<file path="src/rtl/ncpu32k_cell_pipebuf_if.sv">
// ncpu32k_cell_pipebuf_if
// Handshake bundle for the two-entry pipeline buffer.
//   slave  : the buffer's view (takes din/in_valid/out_ready, drives the rest)
//   master : the surrounding logic's view (producer + consumer sides)
// Optional flush line exists only when NCPU_PIPEBUF_FLUSH_EN is defined.
interface ncpu32k_cell_pipebuf_if #(
  parameter int DW = 1
);
  // upstream side
  logic [DW-1:0] din;
  logic          in_valid;
  logic          in_ready;
  // downstream side
  logic [DW-1:0] dout;
  logic          out_valid;
  logic          out_ready;
  // occupancy
  logic [1:0]    count;
`ifdef NCPU_PIPEBUF_FLUSH_EN
  logic          flush;
`endif

`ifdef NCPU_PIPEBUF_FLUSH_EN
  modport slave (
    input  din,
    input  in_valid,
    output in_ready,
    output dout,
    output out_valid,
    input  out_ready,
    input  flush,
    output count
  );

  modport master (
    output din,
    output in_valid,
    input  in_ready,
    input  dout,
    input  out_valid,
    output out_ready,
    output flush,
    input  count
  );
`else
  modport slave (
    input  din,
    input  in_valid,
    output in_ready,
    output dout,
    output out_valid,
    input  out_ready,
    output count
  );

  modport master (
    output din,
    output in_valid,
    input  in_ready,
    input  dout,
    input  out_valid,
    output out_ready,
    input  count
  );
`endif

endinterface

</file>
<file path="src/rtl/ncpu32k_cell_pipebuf.sv">
// ncpu32k_cell_pipebuf
// Two-entry valid/ready skid buffer. The main register feeds dout; the skid
// register catches the one extra word accepted while the consumer stalls.
// in_ready is derived only from local state and RST_n, so no combinational
// path runs from out_ready back to the producer.
// Optional feature: define NCPU_PIPEBUF_FLUSH_EN to add a flush input that
// empties the buffer (data registers keep their contents).
module ncpu32k_cell_pipebuf #(
  parameter int             DW         = 1,
  parameter logic [DW-1:0]  RST_VECTOR = {DW{1'b0}}
) (
  input  logic                          CLK,
  input  logic                          RST_n,
  ncpu32k_cell_pipebuf_if.slave         bus
);

  // Occupancy encoding; the value 2'b11 is unused and recovers to EMPTY.
  typedef enum logic [1:0] {
    ST_EMPTY = 2'b00,
    ST_ONE   = 2'b01,
    ST_FULL  = 2'b10
  } state_t;

  state_t        state_q, state_d;
  logic [DW-1:0] main_q, main_d;
  logic [DW-1:0] skid_q, skid_d;
  logic          out_valid_q, out_valid_d;
  logic          not_full_q, not_full_d;
  logic [1:0]    count_q, count_d;

  logic          in_ready;
  logic          push;
  logic          pop;
  logic          flush;

`ifdef NCPU_PIPEBUF_FLUSH_EN
  assign flush = bus.flush;
`else
  assign flush = 1'b0;
`endif

  // Handshake qualifiers; in_ready never looks at out_ready or in_valid.
  assign in_ready = RST_n & not_full_q;
  assign push     = bus.in_valid & in_ready;
  assign pop      = out_valid_q & bus.out_ready;

  assign bus.in_ready  = in_ready;
  assign bus.dout      = main_q;
  assign bus.out_valid = out_valid_q;
  assign bus.count     = count_q;

  // Next-state and datapath selection for the two storage registers.
  always_comb begin
    state_d = state_q;
    main_d  = main_q;
    skid_d  = skid_q;

    unique case (state_q)
      ST_EMPTY: begin
        if (push) begin
          state_d = ST_ONE;
          main_d  = bus.din;
        end
      end
      ST_ONE: begin
        if (push && pop) begin
          // Head leaves while the new word takes its place.
          main_d = bus.din;
        end else if (push) begin
          // Consumer stalled: park the new word behind the head.
          state_d = ST_FULL;
          skid_d  = bus.din;
        end else if (pop) begin
          // main keeps the consumed word so dout stays defined.
          state_d = ST_EMPTY;
        end
      end
      ST_FULL: begin
        if (pop) begin
          state_d = ST_ONE;
          main_d  = skid_q;
        end
      end
      default: begin
        state_d = ST_EMPTY;
      end
    endcase

    // Flush wins over any concurrent transfer; stored data is left alone.
    if (flush) begin
      state_d = ST_EMPTY;
      main_d  = main_q;
      skid_d  = skid_q;
    end
  end

  // Registered status outputs, all derived from the next state.
  always_comb begin
    out_valid_d = (state_d != ST_EMPTY);
    not_full_d  = (state_d != ST_FULL);
    count_d     = 2'd0;
    case (state_d)
      ST_ONE:  count_d = 2'd1;
      ST_FULL: count_d = 2'd2;
      default: count_d = 2'd0;
    endcase
  end

  // State and data registers with synchronous active-low reset.
  always_ff @(posedge CLK) begin
    if (!RST_n) begin
      state_q     <= ST_EMPTY;
      main_q      <= RST_VECTOR;
      skid_q      <= RST_VECTOR;
      out_valid_q <= 1'b0;
      not_full_q  <= 1'b1;
      count_q     <= 2'd0;
    end else begin
      state_q     <= state_d;
      main_q      <= main_d;
      skid_q      <= skid_d;
      out_valid_q <= out_valid_d;
      not_full_q  <= not_full_d;
      count_q     <= count_d;
    end
  end

endmodule

</file>
<file path="src/flat_wrapper.sv">
// flat-port wrapper written by rule: the top's interface ports become plain ports
module ncpu32k_cell_pipebuf_flat 
#(
  parameter int             DW         = 1,
  parameter logic [DW-1:0]  RST_VECTOR = {DW{1'b0}}
)
  (CLK, RST_n, bus_din, bus_in_valid, bus_in_ready, bus_dout, bus_out_valid, bus_out_ready, bus_count);
  ncpu32k_cell_pipebuf_if #(.DW(DW)) bus_i ();
  input  logic CLK;
  input  logic RST_n;
  input wire logic [$bits(bus_i.din)-1:0] bus_din;
  input wire logic [$bits(bus_i.in_valid)-1:0] bus_in_valid;
  output wire logic [$bits(bus_i.in_ready)-1:0] bus_in_ready;
  output wire logic [$bits(bus_i.dout)-1:0] bus_dout;
  output wire logic [$bits(bus_i.out_valid)-1:0] bus_out_valid;
  input wire logic [$bits(bus_i.out_ready)-1:0] bus_out_ready;
  output wire logic [$bits(bus_i.count)-1:0] bus_count;
  assign bus_i.din = bus_din;
  assign bus_i.in_valid = bus_in_valid;
  assign bus_in_ready = bus_i.in_ready;
  assign bus_dout = bus_i.dout;
  assign bus_out_valid = bus_i.out_valid;
  assign bus_i.out_ready = bus_out_ready;
  assign bus_count = bus_i.count;
  ncpu32k_cell_pipebuf #(.DW(DW), .RST_VECTOR(RST_VECTOR)) u_core (.CLK(CLK), .RST_n(RST_n), .bus(bus_i));
endmodule
</file>
<file path="config.mk">
export PLATFORM = asap7
export DESIGN_NAME = ncpu32k_cell_pipebuf_flat
export DESIGN_NICKNAME = d
export VERILOG_FILES = /design/src/rtl/ncpu32k_cell_pipebuf_if.sv /design/src/rtl/ncpu32k_cell_pipebuf.sv /design/src/flat_wrapper.sv
export SDC_FILE = /design/constraint.sdc
export NUM_CORES = 1
export LEC_CHECK = 0
export BUFFER_PORTS_ARGS = -buffer_cell BUFx2_ASAP7_75t_R
export CAP_MARGIN = 20
export CORE_AREA = 1 1 5.1 5.3
export CORNER = WC
export DETAILED_ROUTE_END_ITERATION = 16
export DIE_AREA = 0 0 6.1 6.3
export GPL_ROUTABILITY_DRIVEN = 0
export GPL_TIMING_DRIVEN = 0
export SYNTH_ARGS = -nofsm -noshare
export SYNTH_HDL_FRONTEND = slang
export SYNTH_SLANG_ARGS = --single-unit
</file>
<file path="constraint.sdc">
# times in ps, capacitances in fF
create_clock -name CLK -period 370 [get_ports CLK]
set_input_delay 18.5 -clock CLK [delete_from_list [all_inputs] [get_ports CLK]]
set_output_delay 18.5 -clock CLK [all_outputs]
set_load 1 [all_outputs]
</file>
==> metrics.md <==
| Metric | Value |
|---|---|
| Insertion delay to the later sink of the worst-skew pair | `roughly 55 ps` |
| Slew @ Worst Pin | `about 90 ps` |
| Worst Hold Class | `in -> reg` |
| Crit-path cells | `AND2x2 -> AO21x1 -> OA211x2 -> BUFx6f -> INVx3` |
| Initial DRT Pass Iterations | `2` |
| Post-DP HPWL | `69.4 um` |
| Crit path max-delay family | `flip-flops` |
| Cell count after synthesis | `47` |
| Power density over cell area | `5740 mW/mm^2` |
| Total gr overflow | `0` |
| Worst setup path category | `reg -> reg` |
| Critical path arrival | `about 350 ps` |
| Count of cell types in the netlist | `17` |
| Initial DRC Count | `5` |
| Share of cells above drive strength 1 | `0.559` |
| IO Pins | `10` |
| Core box area | `16.4 sq um` |
| Data required, critical path | `409 ps` |
| Yosys top cell by area | `DFFHQNx1` |
| Final setup fails | `0` |
| Final Hold Vio Count | `0` |
| Root Buffer | `BUFx2` |
| Max-cap violations | `0` |
| Syn_nets | `52` |
| Largest net degree at the start of global routing | `11` |
| Via/cell ratio | `4.58` |
| CTS tree | `built` |
| Mean Syn Cell Area | `0.126 sq um` |
| GR Util All Layers | `0.0331` |
| Slew margin rel. | `0.721` |
| Min Tclk post-route | `~320 ps` |
| Max stage delay on crit path | `roughly 110 ps` |
| Sequential element share of the synthesized area | `0.395` |
| Antenna-violating nets left | `0` |
| Via count | `408` |
| CP max stage cell | `DFFHQNx1` |
| Max Fclk | `around 3200 MHz` |
| Clock skew | `3.40 ps` |
| DRC viols | `0` |
| Antenna diodes | `0` |
| Post-synth ARST share | `0` |
| Port bufs | `8` |
| Synth-to-layout area growth | `29.6%` |
| Yosys warnings | `1` |
| Max clock buf depth | `2` |
| Die height | `6.30 um` |
| Cell Area, Synth | `5.91 sq um` |
| Routed length per instance | `between 0.9 and 1 um` |
| Row count | `15` |
| CTS sink cnt | `8` |
| RSZ-0062 raised after global routing | `false` |
| Worst Setup Start Kind | `flop` |
| Status | `complete, no violations` |
| Synth area leaders | `DFFHQNx1 (40%), OA21x2 (12%), OA211x2 (7.9%)` |
| Vias in the first global route | `394` |
| Leak | `98.7 nW` |
| First-pass GRT wire length | `156 um` |
| Initial Util | `0.360` |
| H-tree depth | `1` |
| Worst vdd ir | `1.39 mV` |
| Setup_tns | `0 ps` |
| Nets | `66` |
| Count leader, synth | `DFFHQNx1` |
| Number of synthesized register bits | `8` |
| Top FF cell, synth | `DFFHQNx1` |
| Critical path capture point type | `flop` |
| CP Buf/Inv Count | `2` |
| Post-CTS Setup Bufs | `0` |
| CP max FO | `6` |
| Count of final max-slew check failures | `0` |
| Post-synth top area share | `0.395` |
| Total wire length | `a little under 90 um` |
| Fin util | `0.467` |
| List of most frequent post-synthesis cells | `DFFHQNx1 (8), INVx1 (7), OA21x2 (7), AND3x1 (4), OA211x2 (4)` |
| Tcrit/Tclk final | `0.855` |
| CTS buffer count | `3` |
| Clk slew on worst S/H paths | `24 ps` |
| Total Die Area | `38.4 sq um` |
| Die width | `slightly above 6 um` |
placed cells by master, fill, tap and decap left out, types with 2 or more instances in the layout:
master    netlist  final
DFFHQNx1        8      8
OA211x2         4      4
INVx1           7      7
OA21x2          7      7
BUFx2           2     14
NAND2x1         3      3
BUFx6f          2      2
AND2x2          2      2
AND3x1          4      4
through the flow:
step	instances	hold WS [ps]	setup WS, ps	power [W]	cell area (sq um)
after CTS	89	19.0	55.0	0.0000443	7.65
after global placement	85	53.4	53.9	0.0000314	7.36
after detailed placement	85	53.8	52.9	0.0000315	7.36
after global routing	89	19.6	48.0	0.0000453	7.65
final	89	19.2	53.6	0.0000440	7.65
after floorplan	47	50.4	67.1	0.0000294	5.90
sequential cells by signal, summed over array words and instances, names as in the netlist:
signal,cells
u_core.bus.count,2
u_core.state_q,2
u_core.bus.out_valid,1
u_core.not_full_q,1
u_core.bus.dout,1
u_core.skid_q,1
path summary, 6_finish.rpt:
kind,from,to,slack (ps),cells past startpoint
setup reg to reg,u_core.state_q[0],u_core.not_full_q,54,5
setup / recovery,u_core.state_q[0],u_core.not_full_q,54,5
hold reg to reg,u_core.bus.dout,u_core.bus.dout,114,2
hold / removal,RST_n,u_core.state_q[0],19,3
where the power goes:
group           total [W]  switching [W]  internal, W
Sequential      0.0000228    0.000000947    0.0000218
Combinational  0.00000815     0.00000346   0.00000462
Clock           0.0000130     0.00000659   0.00000644
Total           0.0000440      0.0000110    0.0000329
tightest hold or removal path, stage by stage:
cell	delay (ps)
BUFx2	24
BUFx6f	28
OA21x2	25
cells by family (layout without fill, tap and decap cells):
| kind of cell | after synthesis | in the layout | share of synthesized area |
|---|---|---|---|
| and+or+nand+nor | 11 | 11 | 0.168 |
| AOI/OAI and AO/OA | 15 | 15 | 0.289 |
| DFF | 8 | 8 | 0.395 |
| buffers and inverters | 13 | 25 | 0.148 |
cell type report:
type | instances | area [sq um]
fillers | 101 | 8.75
well taps | 30 | 0.875
clock buffers | 3 | 0.219
flip-flops and latches | 8 | 2.33
multi-input cells | 26 | 2.70
plain buffers | 4 | 0.437
repair buffers | 9 | 0.656
inverters | 9 | 0.437
what timing repair did:
item                       CTS  global route
hold endpoints to repair     4             0
resized for setup            0             0
setup endpoints to repair    0             0
hold buffers                 1             0
layer usage:
metal,wire length [um],vias up,global-route usage
M1,-,179,-
M2,36,204,0.0688
M3,36,20,0.0537
M4,11,5,0.0264
M5,3,0,0.0174
M6,0,0,0
M7,0,-,0
Note: power is estimated with default switching activity, not from simulation.
